Note: the PDK is modified. The flow below ran on IHP SG13G2 with a modified .lib file, in which the cells' delays, pin capacitances and power were randomly rescaled. The results are therefore not those of the original IHP SG13G2. The other PDK files (.lef, .gds, wire RC) are unchanged.

`src/rtl/cpu_seq_ctrl.sv`:
```
// cpu_seq_ctrl -- fetch/decode/execute sequencer for the 8-bit CPU.
//
// Fetches one instruction at a time over a req/ack memory port and latches it
// into the instruction register. The opcode (insn[7:4]) then selects one of
// these paths:
//   NOP             : DECODE -> FETCH
//   ALU (0x1..0xB)  : DECODE -> EXEC (alu_en) -> WB (reg_we, wb_sel=0) -> FETCH
//   LDI (0xC)       : DECODE -> WB (reg_we, wb_sel=1) -> FETCH
//   BZ / JMP        : relative branch on the already-incremented pc -> FETCH
//   HALT            : stop until reset
//
// Ports:
//   clk, rst_n            clock (rising edge), async active-low reset
//   start                 begin execution (sampled in IDLE only)
//   mem_req/addr/ack/rdata instruction fetch handshake
//   zero_flag             ALU zero flag, used by BZ
//   insn                  instruction register output to the decoder
//   alu_en, reg_we        one-cycle execute / register write strobes
//   wb_sel                writeback source: 0=ALU, 1=immediate
//   pc                    program counter
//   busy, halted, fault   status
//
// Optional build macro CTRL_TIMEOUT_EN: adds a fetch wait counter. A fetch
// with no ack for TIMEOUT wait cycles sets the sticky fault and halts.
// Without the macro FETCH waits forever and fault stays 0.
//
// state  | meaning
// -------+----------------------------------------------------------
// IDLE   | waiting for start
// FETCH  | mem_req high with mem_addr=pc, waiting for mem_ack
// DECODE | opcode dispatch, branch target computed here
// EXEC   | alu_en pulse
// WB     | reg_we pulse
// HALT   | halted; only reset leaves this state

module cpu_seq_ctrl #(
   parameter int              PC_W     = 8,
   parameter logic [PC_W-1:0] RESET_PC = '0,
   parameter int              TIMEOUT  = 15
) (
   input  logic            clk,
   input  logic            rst_n,
   input  logic            start,
   output logic            mem_req,
   output logic [PC_W-1:0] mem_addr,
   input  logic            mem_ack,
   input  logic [7:0]      mem_rdata,
   input  logic            zero_flag,
   output logic [7:0]      insn,
   output logic            alu_en,
   output logic            reg_we,
   output logic            wb_sel,
   output logic [PC_W-1:0] pc,
   output logic            busy,
   output logic            halted,
   output logic            fault
);

   typedef enum logic [2:0] {
      S_IDLE,
      S_FETCH,
      S_DECODE,
      S_EXEC,
      S_WB,
      S_HALT
   } state_t;

   state_t          state_q;
   logic [PC_W-1:0] pc_q;
   logic [7:0]      insn_q;
   logic            mem_req_q;
   logic            alu_en_q;
   logic            reg_we_q;
   logic            wb_sel_q;
   logic            busy_q;
   logic            halted_q;
   logic            fault_q;

   logic [3:0]      opcode;
   logic [PC_W-1:0] offset;
   logic            fetch_timeout;

   assign opcode = insn_q[7:4];
   assign offset = {{(PC_W-4){insn_q[3]}}, insn_q[3:0]};

`ifdef CTRL_TIMEOUT_EN
   localparam int CNT_W = $clog2(TIMEOUT + 1);

   logic [CNT_W-1:0] wait_q;

   // Every FETCH is preceded by a non-FETCH state, so holding the counter at
   // zero outside FETCH clears it on each FETCH entry. An ack in the cycle
   // the count sits at TIMEOUT still wins over the timeout.
   always_ff @(posedge clk or negedge rst_n) begin
      if (!rst_n) begin
         wait_q <= '0;
      end else if (state_q == S_FETCH && !mem_ack) begin
         wait_q <= wait_q + CNT_W'(1);
      end else begin
         wait_q <= '0;
      end
   end

   assign fetch_timeout = (state_q == S_FETCH) && !mem_ack && (wait_q == CNT_W'(TIMEOUT));
`else
   logic unused_timeout;
   assign unused_timeout = ^TIMEOUT;
   assign fetch_timeout  = 1'b0;
`endif

   always_ff @(posedge clk or negedge rst_n) begin
      if (!rst_n) begin
         state_q   <= S_IDLE;
         pc_q      <= RESET_PC;
         insn_q    <= '0;
         mem_req_q <= 1'b0;
         alu_en_q  <= 1'b0;
         reg_we_q  <= 1'b0;
         wb_sel_q  <= 1'b0;
         busy_q    <= 1'b0;
         halted_q  <= 1'b0;
         fault_q   <= 1'b0;
      end else begin
         alu_en_q <= 1'b0;
         reg_we_q <= 1'b0;
         case (state_q)
            S_IDLE: begin
               if (start) begin
                  state_q   <= S_FETCH;
                  mem_req_q <= 1'b1;
                  busy_q    <= 1'b1;
               end
            end
            S_FETCH: begin
               if (mem_ack) begin
                  insn_q    <= mem_rdata;
                  pc_q      <= pc_q + PC_W'(1);
                  mem_req_q <= 1'b0;
                  state_q   <= S_DECODE;
               end else if (fetch_timeout) begin
                  fault_q   <= 1'b1;
                  mem_req_q <= 1'b0;
                  busy_q    <= 1'b0;
                  halted_q  <= 1'b1;
                  state_q   <= S_HALT;
               end
            end
            S_DECODE: begin
               case (opcode)
                  4'h0: begin
                     mem_req_q <= 1'b1;
                     state_q   <= S_FETCH;
                  end
                  4'hC: begin
                     reg_we_q <= 1'b1;
                     wb_sel_q <= 1'b1;
                     state_q  <= S_WB;
                  end
                  4'hD: begin
                     if (zero_flag) begin
                        pc_q <= pc_q + offset;
                     end
                     mem_req_q <= 1'b1;
                     state_q   <= S_FETCH;
                  end
                  4'hE: begin
                     pc_q      <= pc_q + offset;
                     mem_req_q <= 1'b1;
                     state_q   <= S_FETCH;
                  end
                  4'hF: begin
                     busy_q   <= 1'b0;
                     halted_q <= 1'b1;
                     state_q  <= S_HALT;
                  end
                  default: begin
                     alu_en_q <= 1'b1;
                     state_q  <= S_EXEC;
                  end
               endcase
            end
            S_EXEC: begin
               reg_we_q <= 1'b1;
               wb_sel_q <= 1'b0;
               state_q  <= S_WB;
            end
            S_WB: begin
               mem_req_q <= 1'b1;
               state_q   <= S_FETCH;
            end
            S_HALT: begin
               state_q <= S_HALT;
            end
            default: begin
               state_q <= S_IDLE;
            end
         endcase
      end
   end

   assign mem_req  = mem_req_q;
   assign mem_addr = pc_q;
   assign insn     = insn_q;
   assign alu_en   = alu_en_q;
   assign reg_we   = reg_we_q;
   assign wb_sel   = wb_sel_q;
   assign pc       = pc_q;
   assign busy     = busy_q;
   assign halted   = halted_q;
   assign fault    = fault_q;

endmodule

```
`config.mk`:
```
export PLATFORM = ihp-sg13g2
export DESIGN_NAME = cpu_seq_ctrl
export DESIGN_NICKNAME = d
export VERILOG_FILES = /design/src/rtl/cpu_seq_ctrl.sv
export SDC_FILE = /design/constraint.sdc
export NUM_CORES = 1
export LEC_CHECK = 0
export CAP_MARGIN = 10
export CORE_MARGIN = 20
export CORE_UTILIZATION = 45
export DETAILED_ROUTE_END_ITERATION = 10
export DONT_BUFFER_PORTS = 1
export GPL_TIMING_DRIVEN = 0
export LIB_FILES = /design/modified/sg13g2_stdcell_typ_1p20V_25C.lib
export SKIP_LAST_GASP = 1
export SYNTH_ARGS = -nofsm -noshare
export SYNTH_HDL_FRONTEND = slang
export SYNTH_SLANG_ARGS = --single-unit
```
`constraint.sdc`:
```
create_clock -name clk -period 2.4 [get_ports clk]
set_clock_uncertainty 0.1 [all_clocks]
set_input_delay 0.24 -clock clk [delete_from_list [all_inputs] [get_ports clk]]
set_output_delay 0.24 -clock clk [all_outputs]
set_load 0.02 [all_outputs]
```
`ihp-sg13g2_excerpts/config.mk`:
```
# Some lines of ihp-sg13g2/config.mk
# The design's config.mk overrides what is set with ?=.
export DONT_USE_CELLS += \
sg13g2_lgcp_1 \
sg13g2_sighold \
sg13g2_slgcp_1 \
sg13g2_dfrbp_2
export CORE_MARGIN ?= 17.5
export PLACE_DENSITY ?= 0.65
export MIN_ROUTING_LAYER    ?= Metal2
export MAX_ROUTING_LAYER    ?= Metal5
```
`ihp-sg13g2_excerpts/tech.lef`:
```
# Some lines of ihp-sg13g2/lef/sg13g2_tech.lef
LAYER Metal1
  TYPE ROUTING ;
  DIRECTION HORIZONTAL ;
  PITCH 0.42 ;
  WIDTH 0.16 ;
END Metal1
LAYER Metal2
  TYPE ROUTING ;
  DIRECTION VERTICAL ;
  PITCH 0.48 ;
  WIDTH 0.20 ;
END Metal2
LAYER Metal3
  TYPE ROUTING ;
  DIRECTION HORIZONTAL ;
  PITCH 0.42 ;
  WIDTH 0.20 ;
END Metal3
LAYER Metal4
  TYPE ROUTING ;
  DIRECTION VERTICAL ;
  PITCH 0.48 ;
  WIDTH 0.20 ;
END Metal4
LAYER Metal5
  TYPE ROUTING ;
  DIRECTION HORIZONTAL ;
  PITCH 0.42 ;
  WIDTH 0.20 ;
END Metal5
# Some lines of ihp-sg13g2/lef/sg13g2_stdcell.lef
SITE CoreSite
  CLASS CORE ;
  SIZE 0.48 BY 3.78 ;
END CoreSite
```
`ihp-sg13g2_excerpts/setRC.tcl`:
```
# Some lines of ihp-sg13g2/setRC.tcl
# kohm/um and pF/um, for estimates until the routed wires are extracted.
set_layer_rc -layer Metal2 -resistance 2.53519E-03 -capacitance 1.69121E-04
set_layer_rc -layer Metal3 -resistance 1.54329E-03 -capacitance 1.82832E-04
set_layer_rc -layer Metal4 -resistance 6.31424E-04 -capacitance 1.66454E-04
set_layer_rc -layer Metal5 -resistance 6.84051E-04 -capacitance 8.57431E-05
set_wire_rc -signal -resistance 2.07259E-03 -capacitance 1.73072E-04
set_wire_rc -clock -resistance 2.48603E-03 -capacitance 1.44812E-04
```
`ihp-sg13g2_excerpts/modified/cells.lib`:
```
/* Modified .lib (not the original IHP SG13G2 values) */
/* An excerpt, not the whole library; the values are the modified ones that the flow read. Cells:
   for some kinds of gate, the type with the most total area after synthesis of run 1. Some cells of
   the worst setup path after synthesis of run 1 are included. Some of that path's arcs have their
   delay table, with only the index points near the path's slews and loads. Of an arc's conditions,
   only those that set its delay on the path are kept. The other tables are samples, cut to their
   first index points. Other cells, attributes and tables are omitted. */
/* /design/modified/sg13g2_stdcell_typ_1p20V_25C.lib (modified) */
library (sg13g2_stdcell_typ_1p20V_25C) {
  delay_model : table_lookup;
  capacitive_load_unit (1,pf);
  leakage_power_unit : "1pW";
  time_unit : "1ns";
  voltage_unit : "1V";
  nom_voltage : 1.2;
  power_lut_template (POWER_7x7ds1) {
    variable_1 : input_transition_time;
    variable_2 : total_output_net_capacitance;
  }
  lu_table_template (TIMING_DELAY_7x7ds1) {
    variable_1 : input_net_transition;
    variable_2 : total_output_net_capacitance;
  }
  power_lut_template (passive_POWER_7x1ds1) {
    variable_1 : input_transition_time;
  }
  cell (sg13g2_a21o_2) {
    area : 14.5152;
    pin (X) {
      direction : "output";
      function : "((A1*A2)+B1)";
      timing () {
        related_pin : "A1";
        timing_sense : positive_unate;
        timing_type : combinational;
        when : "!B1";
        cell_rise (TIMING_DELAY_7x7ds1) {
          index_1 ("0.0186, 0.0966, 0.174");
          index_2 ("0.001, 0.0468");
          values ( \
            "0.0777357, 0.147368", \
            "0.11161, 0.181772", \
            "0.136152, 0.207605" \
          );
        }
      }
    }
    pin (A1) {
      direction : "input";
      capacitance : 0.00330455;
    }
    pin (A2) {
      direction : "input";
      capacitance : 0.00329731;
    }
    pin (B1) {
      direction : "input";
      capacitance : 0.00313332;
    }
  }
  cell (sg13g2_a21oi_1) {
    area : 9.072;
    cell_leakage_power : 61.8176;
    pin (Y) {
      direction : "output";
      function : "!((A1*A2)+B1)";
    }
    pin (A1) {
      direction : "input";
      capacitance : 0.00343587;
    }
    pin (A2) {
      direction : "input";
      capacitance : 0.00347642;
    }
    pin (B1) {
      direction : "input";
      capacitance : 0.00328125;
    }
  }
  cell (sg13g2_and2_1) {
    area : 9.072;
    cell_leakage_power : 99.0792;
    pin (X) {
      direction : "output";
      function : "(A*B)";
      timing () {
        related_pin : "A";
        timing_sense : positive_unate;
        timing_type : combinational;
        cell_rise (TIMING_DELAY_7x7ds1) {
          index_1 ("0.0186, 0.0966, 0.174");
          index_2 ("0.001, 0.0234, 0.039");
          values ( \
            "0.0616567, 0.125626, 0.16627", \
            "0.0915931, 0.156468, 0.197041", \
            "0.111238, 0.176881, 0.217665" \
          );
        }
      }
    }
    pin (A) {
      direction : "input";
      capacitance : 0.00371214;
    }
    pin (B) {
      direction : "input";
      capacitance : 0.00370274;
    }
  }
  cell (sg13g2_buf_1) {
    area : 7.2576;
    cell_leakage_power : 49.6426;
    pin (X) {
      direction : "output";
      function : "A";
    }
    pin (A) {
      direction : "input";
      capacitance : 0.00282924;
    }
  }
  cell (sg13g2_buf_8) {
    area : 23.5872;
    pin (X) {
      direction : "output";
      function : "A";
      timing () {
        related_pin : "A";
        timing_sense : positive_unate;
        timing_type : combinational;
        cell_rise (TIMING_DELAY_7x7ds1) {
          index_1 ("0.0186, 0.0966, 0.174");
          index_2 ("0.001, 0.1872");
          values ( \
            "0.0519595, 0.119701", \
            "0.087121, 0.155956", \
            "0.109997, 0.180658" \
          );
        }
      }
    }
    pin (A) {
      direction : "input";
      capacitance : 0.0107072;
    }
  }
  cell (sg13g2_dfrbpq_1) {
    area : 48.9888;
    cell_leakage_power : 234.837;
    pin (Q) {
      direction : "output";
      function : "IQ";
      timing () {
        related_pin : "CLK";
        timing_sense : non_unate;
        timing_type : rising_edge;
        cell_rise (TIMING_DELAY_7x7ds1) {
          index_1 ("0.0186, 0.0966");
          index_2 ("0.039, 0.0648");
          values ( \
            "0.225141, 0.286231", \
            "0.257664, 0.318449" \
          );
        }
      }
    }
    pin (CLK) {
      direction : "input";
      capacitance : 0.00312974;
      internal_power () {
        rise_power (passive_POWER_7x1ds1) {
          index_1 ("0.0186, 0.0966");
          values ( \
            "0.0109363, 0.0105539" \
          );
        }
      }
    }
    pin (D) {
      direction : "input";
      capacitance : 0.00160417;
    }
    pin (RESET_B) {
      direction : "input";
      capacitance : 0.00574793;
    }
    ff (IQ,IQN) {
      clear : "RESET_B'";
      clocked_on : "CLK";
      next_state : "D";
    }
  }
  cell (sg13g2_inv_1) {
    area : 5.4432;
    cell_leakage_power : 33.3917;
    pin (Y) {
      direction : "output";
      function : "!(A)";
      timing () {
        related_pin : "A";
        timing_sense : negative_unate;
        timing_type : combinational;
        cell_rise (TIMING_DELAY_7x7ds1) {
          index_1 ("0.0186, 0.0966, 0.174");
          index_2 ("0.001, 0.0234, 0.039");
          values ( \
            "0.0234438, 0.0967825, 0.146076", \
            "0.0454101, 0.145212, 0.19647", \
            "0.0563836, 0.183574, 0.24081" \
          );
        }
      }
    }
    pin (A) {
      direction : "input";
      capacitance : 0.00332624;
    }
  }
  cell (sg13g2_mux2_1) {
    area : 18.144;
    cell_leakage_power : 147.803;
    pin (X) {
      direction : "output";
      function : "(!S*A0)+(S*A1)";
      timing () {
        related_pin : "A1";
        timing_sense : positive_unate;
        timing_type : combinational;
        cell_fall (TIMING_DELAY_7x7ds1) {
          index_1 ("0.0186, 0.0966, 0.174");
          index_2 ("0.001, 0.0234");
          values ( \
            "0.0737151, 0.130544", \
            "0.097793, 0.155372", \
            "0.116051, 0.175245" \
          );
        }
      }
      internal_power () {
        related_pin : "S";
        rise_power (POWER_7x7ds1) {
          index_1 ("0.0186, 0.0966");
          index_2 ("0.001, 0.0234, 0.039");
          values ( \
            "0.00735218, 0.00766047, 0.00768274", \
            "0.0072782, 0.00757085, 0.00761816" \
          );
        }
      }
    }
    pin (A0) {
      direction : "input";
      capacitance : 0.00372594;
    }
    pin (A1) {
      direction : "input";
      capacitance : 0.00386538;
    }
    pin (S) {
      direction : "input";
      capacitance : 0.00676742;
    }
  }
  cell (sg13g2_nand2_1) {
    area : 7.2576;
    cell_leakage_power : 71.4961;
    pin (Y) {
      direction : "output";
      function : "!(A*B)";
    }
    pin (A) {
      direction : "input";
      capacitance : 0.00308795;
    }
    pin (B) {
      direction : "input";
      capacitance : 0.00318659;
    }
  }
  cell (sg13g2_nand3b_1) {
    area : 12.7008;
    pin (Y) {
      direction : "output";
      function : "!(!A_N*B*C)";
      timing () {
        related_pin : "B";
        timing_sense : negative_unate;
        timing_type : combinational;
        cell_fall (TIMING_DELAY_7x7ds1) {
          index_1 ("0.0186, 0.0966, 0.174");
          index_2 ("0.001, 0.0234");
          values ( \
            "0.0691647, 0.236677", \
            "0.0996643, 0.277905", \
            "0.12056, 0.316159" \
          );
        }
      }
    }
    pin (A_N) {
      direction : "input";
      capacitance : 0.00237814;
    }
    pin (B) {
      direction : "input";
      capacitance : 0.00318121;
    }
    pin (C) {
      direction : "input";
      capacitance : 0.00319913;
    }
  }
  cell (sg13g2_nor2_1) {
    area : 7.2576;
    cell_leakage_power : 55.5587;
    pin (Y) {
      direction : "output";
      function : "!(A+B)";
      timing () {
        related_pin : "A";
        timing_sense : negative_unate;
        timing_type : combinational;
        cell_rise (TIMING_DELAY_7x7ds1) {
          index_1 ("0.0186, 0.0966, 0.174");
          index_2 ("0.001, 0.0234, 0.039");
          values ( \
            "0.0373336, 0.153896, 0.233799", \
            "0.0583934, 0.181596, 0.261768", \
            "0.0698365, 0.205764, 0.286959" \
          );
        }
      }
    }
    pin (A) {
      direction : "input";
      capacitance : 0.00310149;
    }
    pin (B) {
      direction : "input";
      capacitance : 0.00297744;
    }
  }
  cell (sg13g2_o21ai_1) {
    area : 9.072;
    cell_leakage_power : 60.7872;
    pin (Y) {
      direction : "output";
      function : "!((A1+A2)*B1)";
      timing () {
        related_pin : "B1";
        timing_sense : negative_unate;
        timing_type : combinational;
        when : "(!A1 * A2)";
        cell_rise (TIMING_DELAY_7x7ds1) {
          index_1 ("0.0186, 0.0966");
          index_2 ("0.001, 0.0234, 0.039");
          values ( \
            "0.0251628, 0.0997085, 0.149905", \
            "0.0479923, 0.141366, 0.192654" \
          );
        }
      }
      internal_power () {
        related_pin : "B1";
        rise_power (POWER_7x7ds1) {
          index_1 ("0.0186, 0.0966");
          index_2 ("0.001, 0.0234");
          values ( \
            "0.00200232, 0.00260952", \
            "0.00182099, 0.00233046" \
          );
        }
      }
    }
    pin (A1) {
      direction : "input";
      capacitance : 0.00438302;
    }
    pin (A2) {
      direction : "input";
      capacitance : 0.00434278;
    }
    pin (B1) {
      direction : "input";
      capacitance : 0.00417252;
    }
  }
  cell (sg13g2_or4_1) {
    area : 14.5152;
    cell_leakage_power : 119.145;
    pin (X) {
      direction : "output";
      function : "(A+B+C+D)";
      timing () {
        related_pin : "A";
        timing_sense : positive_unate;
        timing_type : combinational;
        cell_rise (TIMING_DELAY_7x7ds1) {
          index_1 ("0.0186, 0.0966");
          index_2 ("0.001, 0.0234, 0.039");
          values ( \
            "0.047285, 0.0960337, 0.126963", \
            "0.077441, 0.126083, 0.157023" \
          );
        }
      }
    }
    pin (A) {
      direction : "input";
      capacitance : 0.00287251;
    }
    pin (B) {
      direction : "input";
      capacitance : 0.00277184;
    }
    pin (C) {
      direction : "input";
      capacitance : 0.00273547;
    }
    pin (D) {
      direction : "input";
      capacitance : 0.00264434;
    }
  }
  cell (sg13g2_tielo) {
    area : 7.2576;
    cell_leakage_power : 31.8164;
    pin (L_LO) {
      direction : "output";
      function : "0";
    }
  }
  cell (sg13g2_xnor2_1) {
    area : 14.5152;
    cell_leakage_power : 169.447;
    pin (Y) {
      direction : "output";
      function : "!(A^B)";
      timing () {
        related_pin : "B";
        timing_sense : positive_unate;
        timing_type : combinational;
        when : "A";
        cell_fall (TIMING_DELAY_7x7ds1) {
          index_1 ("0.0186, 0.0966");
          index_2 ("0.001, 0.0234");
          values ( \
            "0.0604295, 0.13708", \
            "0.0873247, 0.166002" \
          );
        }
      }
    }
    pin (A) {
      direction : "input";
      capacitance : 0.00674615;
    }
    pin (B) {
      direction : "input";
      capacitance : 0.00610597;
    }
  }
}
```
Results with the modified .lib:
# [Use of the excerpt's cells after synthesis of run 1]
[synth_cell_usage] cell_type="dfrbpq_1" n=25 area_um2=1224.7
[synth_cell_usage] cell_type="mux2_1" n=11 area_um2=199.6
[synth_cell_usage] cell_type="o21ai_1" n=19 area_um2=172.4
[synth_cell_usage] cell_type="xnor2_1" n=8 area_um2=116.1
[synth_cell_usage] cell_type="a21oi_1" n=12 area_um2=108.9
[synth_cell_usage] cell_type="buf_1" n=14 area_um2=101.6
[synth_cell_usage] cell_type="nand2_1" n=9 area_um2=65.3
[synth_cell_usage] cell_type="nor2_1" n=7 area_um2=50.8
[synth_cell_usage] cell_type="inv_1" n=7 area_um2=38.1
[synth_cell_usage] cell_type="nand3b_1" n=3 area_um2=38.1
[synth_cell_usage] cell_type="buf_8" n=1 area_um2=23.6
[synth_cell_usage] cell_type="and2_1" n=2 area_um2=18.1
[synth_cell_usage] cell_type="a21o_2" n=1 area_um2=14.5
[synth_cell_usage] cell_type="or4_1" n=1 area_um2=14.5
[synth_cell_usage] cell_type="tielo" n=1 area_um2=7.3
[synth_cell_usage] cell_type="other types (18)" n=36 area_um2=386.4
[synth_cell_usage] cell_type="total" n=157 area_um2=2580.0

# [Slew, load and delay along the worst setup path after synthesis of run 1]
# OpenSTA, ideal clock, no wires.
[synth_launch] path_type="register to register" launch_clock_arrival_ns=0.0000
[synth_arcs] cell_type="dfrbpq_1" pins="CLK->Q" edges="rise->rise" in_slew_ns=0.0000 fanout=8 load_pF=0.0472 cell_delay_ns=0.2368
[synth_arcs] cell_type="nand3b_1" pins="B->Y" edges="rise->fall" in_slew_ns=0.1686 fanout=1 load_pF=0.0041 cell_delay_ns=0.1456
[synth_arcs] cell_type="o21ai_1" pins="B1->Y" edges="fall->rise" in_slew_ns=0.0956 fanout=3 load_pF=0.0102 cell_delay_ns=0.0859
[synth_arcs] cell_type="a21o_2" pins="A1->X" edges="rise->rise" in_slew_ns=0.1408 fanout=1 load_pF=0.0109 cell_delay_ns=0.1409
[synth_arcs] cell_type="buf_8" pins="A->X" edges="rise->rise" in_slew_ns=0.0391 fanout=9 load_pF=0.0317 cell_delay_ns=0.0724
[synth_arcs] cell_type="nand4_1" pins="D->Y" edges="rise->fall" in_slew_ns=0.0280 fanout=1 load_pF=0.0038 cell_delay_ns=0.1334
[synth_arcs] cell_type="mux2_1" pins="A1->X" edges="fall->fall" in_slew_ns=0.1246 fanout=1 load_pF=0.0061 cell_delay_ns=0.1176
[synth_arcs] cell_type="xnor2_1" pins="B->Y" edges="fall->fall" in_slew_ns=0.0354 fanout=1 load_pF=0.0016 cell_delay_ns=0.0684
[synth_path_end] arrival_time_ns=1.0010 required_ns=2.1952 setup_slack_ns=1.1942

Results with the modified .lib:
==> results of run 1 <==
[worst max-delay path by stage]
stage	from	endpoint	slack (ps)	cells past startpoint
after floorplan	insn[4]	mem_addr[5]	1190	7
after global placement	insn[0]	mem_addr[4]	1090	7
after detailed placement	state_q[0]	mem_addr[5]	790	9
after CTS	state_q[0]	mem_addr[5]	760	9
after global routing	state_q[0]	mem_addr[5]	650	9
final	state_q[0]	mem_addr[5]	780	9
[area by class of cell]
type / count / area [um2] / share of cell area (%)
sequential: 25 / 1220 / 44.9
multi-input combinational: 108 / 1180 / 43.1
buffer: 16 / 134 / 4.92
clock buffer: 8 / 99.8 / 3.65
timing repair buffer: 7 / 50.8 / 1.86
inverter: 7 / 38.1 / 1.40
tie: 1 / 7.26 / 0.266
[where the power goes]
part,switching (uW),internal [uW]
combinational,321,215
clock,102,82.8
sequential,230,797
[registers in the layout, indices dropped and copies added (netlist names)]
signal,cells
insn,8
mem_addr,8
state_q,3
alu_en,1
busy,1
halted,1
mem_req,1
reg_we,1
wb_sel,1
[critical path, cell delays in order (launching register included)]
cell      delay (ps)
dfrbpq_1         170
buf_1            160
nand3b_1         220
nor2_2           160
a21o_2           110
buf_8             70
buf_1            150
nand4_1          190
mux2_1           130
xnor2_1           80
[per-layer routing]
metal | part of all wire, % | vias up
Metal2 | 51 | 491
Metal1 | - | 585
Metal3 | 47 | 24
Metal4 | 2.5 | 0
Metal5 | 0 | -
[cell families (layout without fill, tap and decap cells)]
| kind of cell | Yosys count | count (layout) | synth area share (%) |
|---|---|---|---|
| DFF | 25 | 25 | 47.5 |
| buffers and inverters | 23 | 38 | 6.68 |
| other | 1 | 1 | 0.281 |
| xor gates and xnor gates | 9 | 9 | 5.06 |
| muxes | 11 | 11 | 7.74 |
| AOI/OAI and AO/OA | 35 | 35 | 12.8 |
| and+or+nand+nor | 53 | 53 | 20.0 |
[cells in the mapped netlist]
cell / instances / area, um2
a21o_1: 1 / 12.7
a21o_2: 1 / 14.5
a21oi_1: 12 / 109
a22oi_1: 2 / 21.7
and2_1: 2 / 18.1
and4_1: 1 / 14.5
buf_1: 14 / 102
buf_2: 1 / 9.07
buf_8: 1 / 23.6
dfrbpq_1: 25 / 1220
inv_1: 7 / 38.1
mux2_1: 11 / 200
nand2_1: 9 / 65.3
nand2b_1: 3 / 27.2
nand2b_2: 1 / 14.5
nand3_1: 7 / 63.5
nand3b_1: 3 / 38.1
nand4_1: 1 / 10.9
nor2_1: 7 / 50.8
nor2_2: 2 / 21.8
nor2b_1: 4 / 36.3
nor2b_2: 1 / 12.7
nor3_1: 5 / 45.4
nor3_2: 1 / 16.3
nor4_1: 2 / 21.8
nor4_2: 1 / 21.8
o21ai_1: 19 / 172
or2_1: 1 / 9.07
or3_1: 1 / 12.7
or4_1: 1 / 14.5
tielo: 1 / 7.26
xnor2_1: 8 / 116
xor2_1: 1 / 14.5
[per-stage QoR]
| step | hold WS [ps] | utilization [%] | cells | area [um2] |
|---|---|---|---|---|
| after CTS | 35.2 | 50.5 | 172 | 2730 |
| after detailed placement | 182 | 48.6 | 164 | 2630 |
| final | 34.3 | 50.5 | 172 | 2730 |
| after global routing | 24.7 | 50.5 | 172 | 2730 |
| after floorplan | 174 | - | 157 | 2580 |
| after global placement | 197 | 47.7 | 157 | 2580 |
==> impl_metrics.ini, run 1 <==
[clocking]
numClockSinks = 25
cts_setup_buffers = 0
cts_hold_buf = 0
htreeDepth = 2
path_clk_slew_ps = 50
clock_latency_ps = 190
cts_buffer_depth = 2
cts_tree = built
post_cts_resized = 0
cts_root_buf = buf_4
cts_made_buffers = 5

[timing]
drv_fanout = 0
timing.final.ws_setup_ps = 777
max_freq_mhz = 616
slew-limit-headroom_pct = 90.2
rsz0062_at_grt = false
worst_slew_pin_slew_ps = 245
setup_viol = 0
fin_tns_setup_ps = 0
fin_crit_ps = 1620
finalCritPeriodShare_pct = 67.6
finalHoldViolCount = 0
drv_slew = 0

[power]
p_leak_uw = 0.0986
ir_drop_mv = 5.30
powerDensity_nw_per_um2 = 640
power_uw = 1750

[global_route]
grt_pass1_vias = 1061
grt_use_metal4_pct = 0.0704
grt_pass1_wl_mm = 7.34
overflow = 0
metal3_usage_pct = 7.95
grtUsagemetal2_pct = 12.6
antenna_found_initial = 0
top_usage_layer = Metal2
grt_max_degree = 26
track_usage_pct = 5.00

[detailed_routing]
viasPerCell = 6.40
wl_metal3_mm = 2.21
wl_metal2_mm = 2.38
drt-total-wl_mm = 4.70
drt-initial-drc-count = 96
drc = 0
vias = 1100
wl_metal4_um = 117
drt_first_pass_iters = 4
wl_per_cell_um = 27.3
ant_nets = 0

[worst_setup_path]
r2r-start = state_q[0]
path_class = flop to flop
start_kind = flop
cp-end-kind = flop
r2r_end = mem_addr[5]
required_ps = 2390
cp_data_arrival_time_ps = 1610
r2r_slack_ps = 780
worstPathMaxFanout = 8
r2r_cells = 9

[floorplanning]
core_um2 = 5410
io_pins = 44
die_w_um = 116
placementRows = 19
taps = 0
start_util_pct = 47.7
dieArea_um2 = 13400
die_h_um = 116

[synth]
syn-cell-area_um2 = 2580
synth_nets = 170
synthCells = 157
syn_area_per_cell_um2 = 16.4
ys_ff_latch = 25
ys_warn_count = 1
ys_seq_area_share_pct = 47.5
synth_cell_types = 33

[layout]
num-fill-cells = 322
final_common_cell = dfrbpq_1
drive_above_1_share_pct = 9.88
n_antenna_cell = 0
nNetsFinal = 184
final_cell_mix = 25 x dfrbpq_1, 21 x buf_1, 19 x o21ai_1, 12 x a21oi_1, 11 x mux2_1
area_delta_synth_final_pct = 5.84

[place]
gp_congestion = 0.550
dp_slack_ps = 793
port-buffer-count = 0
dp_hpwl_mm = 3.68

[run_status]
status = finished clean

[flow_run]
max_cap_viol_count = 0

[worst_hold_path]
hold_path_class = primary input to asynchronous set/reset pin
No activity file was read; power rests on OpenSTA's default activity.
==> inputs of run 2 (changes only) <==
clock period = 1.6 ns   (was 2.4 ns; I/O delays follow)
Results with the modified .lib:
==> run 2 against run 1 <==
Compared with the run above:
- critical endpoint unchanged
- die area stayed put
- combinational power is 57% higher
- first-iteration DRC count up 3.1%
- worst setup slack lost 650 ps
==> impl_metrics.ini, run 2 (synthesis results as in run 1) <==
[floorplanning]
die_h_um = 116
dieArea_um2 = 13400
core_um2 = 5410
io_pins = 44
placementRows = 19
taps = 0
die_w_um = 116
start_util_pct = 47.7

[detailed_routing]
wl_per_cell_um = 26.6
wl_metal2_mm = 2.56
ant_nets = 0
drt-initial-drc-count = 99
wl_metal4_um = 153
drt_first_pass_iters = 4
top_layer = Metal4
drt-total-wl_mm = 4.99
drc = 0
viasPerCell = 6.07
wl_metal3_mm = 2.28
vias = 1141

[power]
pwr-share-seq_pct = 57.9
power.switching_uw = 999
p_leak_uw = 0.0930
power_uw = 2660
p_int_uw = 1660
pwr-share-clk_pct = 10.4
comb_power_share_pct = 31.7
netSwitchingFraction_pct = 37.6
powerDensity_nw_per_um2 = 907
ir_drop_mv = 8.01

[global_route]
overflow = 0
grt_pass1_vias = 1097
antenna_found_initial = 0
track_usage_pct = 5.06
grt_max_degree = 26
grt_pass1_wl_mm = 7.50

[timing]
finalHoldViolCount = 0
fin_crit_ps = 1480
holdWs_ps = 36.7
timing.final.ws_setup_ps = 125
worst_slew_pin_slew_ps = 247
max_freq_mhz = 678
fin_tns_setup_ps = 0
rsz0062_at_grt = false
setup_viol = 0
drv_slew = 0
finalCritPeriodShare_pct = 92.2
slew-limit-headroom_pct = 90.1
drv_fanout = 0

[run_status]
status = finished clean

[clocking]
clock_latency_ps = 190
htreeDepth = 2
cts_tree = built
cts_made_buffers = 5
cts_root_buf = buf_4
numClockSinks = 25
path_clk_slew_ps = 50
cts_buffer_depth = 2

[worst_setup_path]
r2r-start = state_q[0]
cp_data_arrival_time_ps = 1460
r2r_end = mem_addr[5]
start_kind = flop
critPathLaunch = state_q[0]
crit_end = mem_addr[5]
required_ps = 1590
r2r_cells = 9
path_class = flop to flop
cp-end-kind = flop
worstPathMaxFanout = 8
r2r_slack_ps = 120

[flow_run]
max_cap_viol_count = 0

[layout]
n_antenna_cell = 0
final_common_cell = buf_1
final_cell_mix = 26 x buf_1, 25 x dfrbpq_1, 19 x o21ai_1, 12 x a21oi_1, 11 x mux2_1
postLayoutCoreUtil_pct = 54.2
nNetsFinal = 200
drive_above_1_share_pct = 10.1
area_delta_synth_final_pct = 13.6

[place]
dp_slack_ps = -6.78
port-buffer-count = 0
dp_hpwl_mm = 3.68
gp_congestion = 0.550

[worst_hold_path]
hold_path_class = primary input to flop
run 2: worst min path at each step:
stage	from	endpoint	slack, ps	cells past startpoint
after floorplan	rst_n	alu_en	140	0
after CTS	start	state_q[0]	20	2
after global routing	start	state_q[0]	30	2
after global placement	rst_n	mem_addr[4]	160	0
final	start	state_q[0]	40	2
after detailed placement	rst_n	mem_addr[5]	150	0
run 2: layout make-up:
cell class              count  area, um2
tie cells                   1       7.26
fillers                   312       2480
flip-flops and latches     25       1220
multi-input cells         108       1180
plain buffers              16        134
inverters                   7       38.1
repair buffers             23        252
clock buffers               8       99.8
run 2: critical path: stages, from the launching register on:
cell and delay, ps:
dfrbpq_1 170, buf_1 130, nand2b_2 180, nor3_2 110
a21o_2 140, buf_8 60, buf_2 110, nand4_1 170
mux2_1 130, xnor2_1 80
run 2: routing by layer:
layer	global-route usage, %	up-vias
Metal5	0	-
Metal2	13.1	508
Metal3	7.76	18
Metal1	-	615
Metal4	0.0704	0
run 2: what timing repair did:
action / 4_1_cts / 5_1_grt
setup buffers: 1 / 2
gates resized for setup: 0 / 2
endpoints found under the setup margin: 1 / 7
hold endpoints to repair: 33 / 0
hold buffers: 9 / 0
pin swaps: 2 / 1
run 2: power by group through the flow:
stage	clock [uW]	combinational, uW	sequential (uW)
2_1_floorplan	0	650	1500
3_3_place_gp	0	745	1570
3_5_place_dp	0	806	1570
4_1_cts	286	835	1560
5_1_grt	307	931	1580
6_report	275	843	1540
run 2: through the flow:
step                cells  instance area (um2)
floorplan             157                 2580
global placement      157                 2580
detailed placement    164                 2630
CTS                   182                 2880
global route          188                 2930
finish                188                 2930
==> inputs of run 3 (changes only) <==
CORE_MARGIN = 30   (was 20)
Results with the modified .lib:
==> run 3 against run 2 <==
Compared with the run above:
- sequential power barely moved
- final cell count up 0.53%
- largest cell class unchanged
- routed wire length grew 10%
- combinational power increased by 0.9%
- design area grew 0.25%
- die area rose by 38%
- global-route usage is 0.91 points lower
- via count is 3.4% higher
==> impl_metrics.ini, run 3 (synthesis results as in run 1) <==
[run_status]
status = finished clean

[worst_hold_path]
hold_path_class = primary input to flop
min_to = state_q[0]
holdPathStages = 2
min-delay-start = start

[detailed_routing]
vias = 1180
drc = 0
wl_metal2_mm = 2.90
wl_per_cell_um = 29.1
drt-initial-drc-count = 88
ant_nets = 0
wl_metal3_mm = 2.50
viasPerCell = 6.24
wl_metal4_um = 99
drt-total-wl_mm = 5.50
drt_first_pass_iters = 4

[global_route]
track_usage_pct = 4.15
overflow = 0
grt_pass1_wl_mm = 8.11
grt_max_degree = 26
antenna_found_initial = 0
grt_pass1_vias = 1148

[place]
dp_slack_ps = 19.3
port-buffer-count = 0
dp_hpwl_mm = 4.19
gp_congestion = 0.525
dp_cells = 164

[worst_setup_path]
r2r_slack_ps = 100
start_kind = flop
path_class = flop to flop
critPathLaunch = state_q[0]
cp-end-kind = flop
worstPathMaxFanout = 8
r2r-start = state_q[0]
required_ps = 1590
r2r_cells = 7
r2r_end = insn[7]
cp_data_arrival_time_ps = 1490

[layout]
postLayoutCoreUtil_pct = 54.3
fin_cells = 189
drive_above_1_share_pct = 10.1
area_delta_synth_final_pct = 13.9
final_common_cell = buf_1
n_antenna_cell = 0
final_cell_mix = 28 x buf_1, 24 x dfrbpq_1, 19 x o21ai_1, 12 x a21oi_1, 11 x mux2_1
nNetsFinal = 201

[floorplanning]
dieArea_um2 = 18400
die_w_um = 136
io_pins = 44
taps = 0
start_util_pct = 47.7
placementRows = 19
die_h_um = 136
core_um2 = 5410

[clocking]
cts_buffer_depth = 2
cts_tree = built
numClockSinks = 25
cts_made_buffers = 5
cts_root_buf = buf_4
clock_latency_ps = 190
path_clk_slew_ps = 40
htreeDepth = 2

[timing]
max_freq_mhz = 667
drv_fanout = 0
timing.final.ws_setup_ps = 101
slew-limit-headroom_pct = 90.1
finalHoldViolCount = 0
setup_viol = 0
finalCritPeriodShare_pct = 93.7
drv_slew = 0
fin_tns_setup_ps = 0
fin_crit_ps = 1500
worst_slew_pin_slew_ps = 247
rsz0062_at_grt = false

[flow_run]
max_cap_viol_count = 0

[power]
powerDensity_nw_per_um2 = 912
p_leak_uw = 0.0948
ir_drop_mv = 6.23
run 3: cell count changes in the layout (fill, tap and decap cells not counted):
cell and delta:
buf_1 +2, buf_2 -1, dfrbpq_1 -1, dfrbpq_2 +1
run 3: timing repair:
action                                  in CTS  in global routing
endpoints found under the setup margin       1                  2
pin swaps                                    2                  1
hold buffers                                 9                  0
endpoints found under the hold margin       33                  0
gates resized for setup                      0                  2
setup buffers                                2                  1
run 3: critical path: stages (launching register included):
cell,delay [ps]
dfrbpq_1,170
buf_1,150
nand3b_1,210
nor2_2,90
buf_1,130
buf_1,150
buf_1,240
mux2_1,160
run 3: per-layer routing:
| metal | vias to the layer above | part of all wire (%) | GRT usage, % |
|---|---|---|---|
| Metal2 | 531 | 53 | 10.6 |
| Metal1 | 619 | - | - |
| Metal5 | - | 0 | 0 |
| Metal4 | 0 | 1.8 | 0 |
| Metal3 | 30 | 45 | 6.48 |
run 3: where the power goes:
group	switching, uW	internal [uW]	total [uW]
registers	359	1200	1560
clock network	149	124	273
logic	510	341	851
total	1020	1660	2680
run 3: metrics by stage:
| step | hold WS [ps] | total power [uW] | cell area (um2) |
|---|---|---|---|
| floorplan | 142 | 2150 | 2580 |
| global placement | 164 | 2340 | 2580 |
| detailed placement | 162 | 2400 | 2630 |
| CTS | 24.7 | 2700 | 2890 |
| global route | 20.8 | 2850 | 2940 |
| finish | 32.3 | 2680 | 2940 |
run 3: cell type report:
cell class | instances | area [um2]
repair buffers | 24 | 258
multi-input cells | 108 | 1180
plain buffers | 16 | 134
flip-flops and latches | 25 | 1230
inverters | 7 | 38.1
clock buffers | 8 | 99.8
fillers | 294 | 2470
tie cells | 1 | 7.26
run 3: how the worst max path moves through the flow:
stage	endpoint	slack, ps	depth (start not counted)
6_report	insn[7]	100	7
3_5_place_dp	mem_addr[5]	20	9
2_1_floorplan	mem_addr[5]	390	7
5_1_grt	insn[7]	10	7
3_3_place_gp	mem_addr[4]	290	7
4_1_cts	mem_addr[5]	7	9
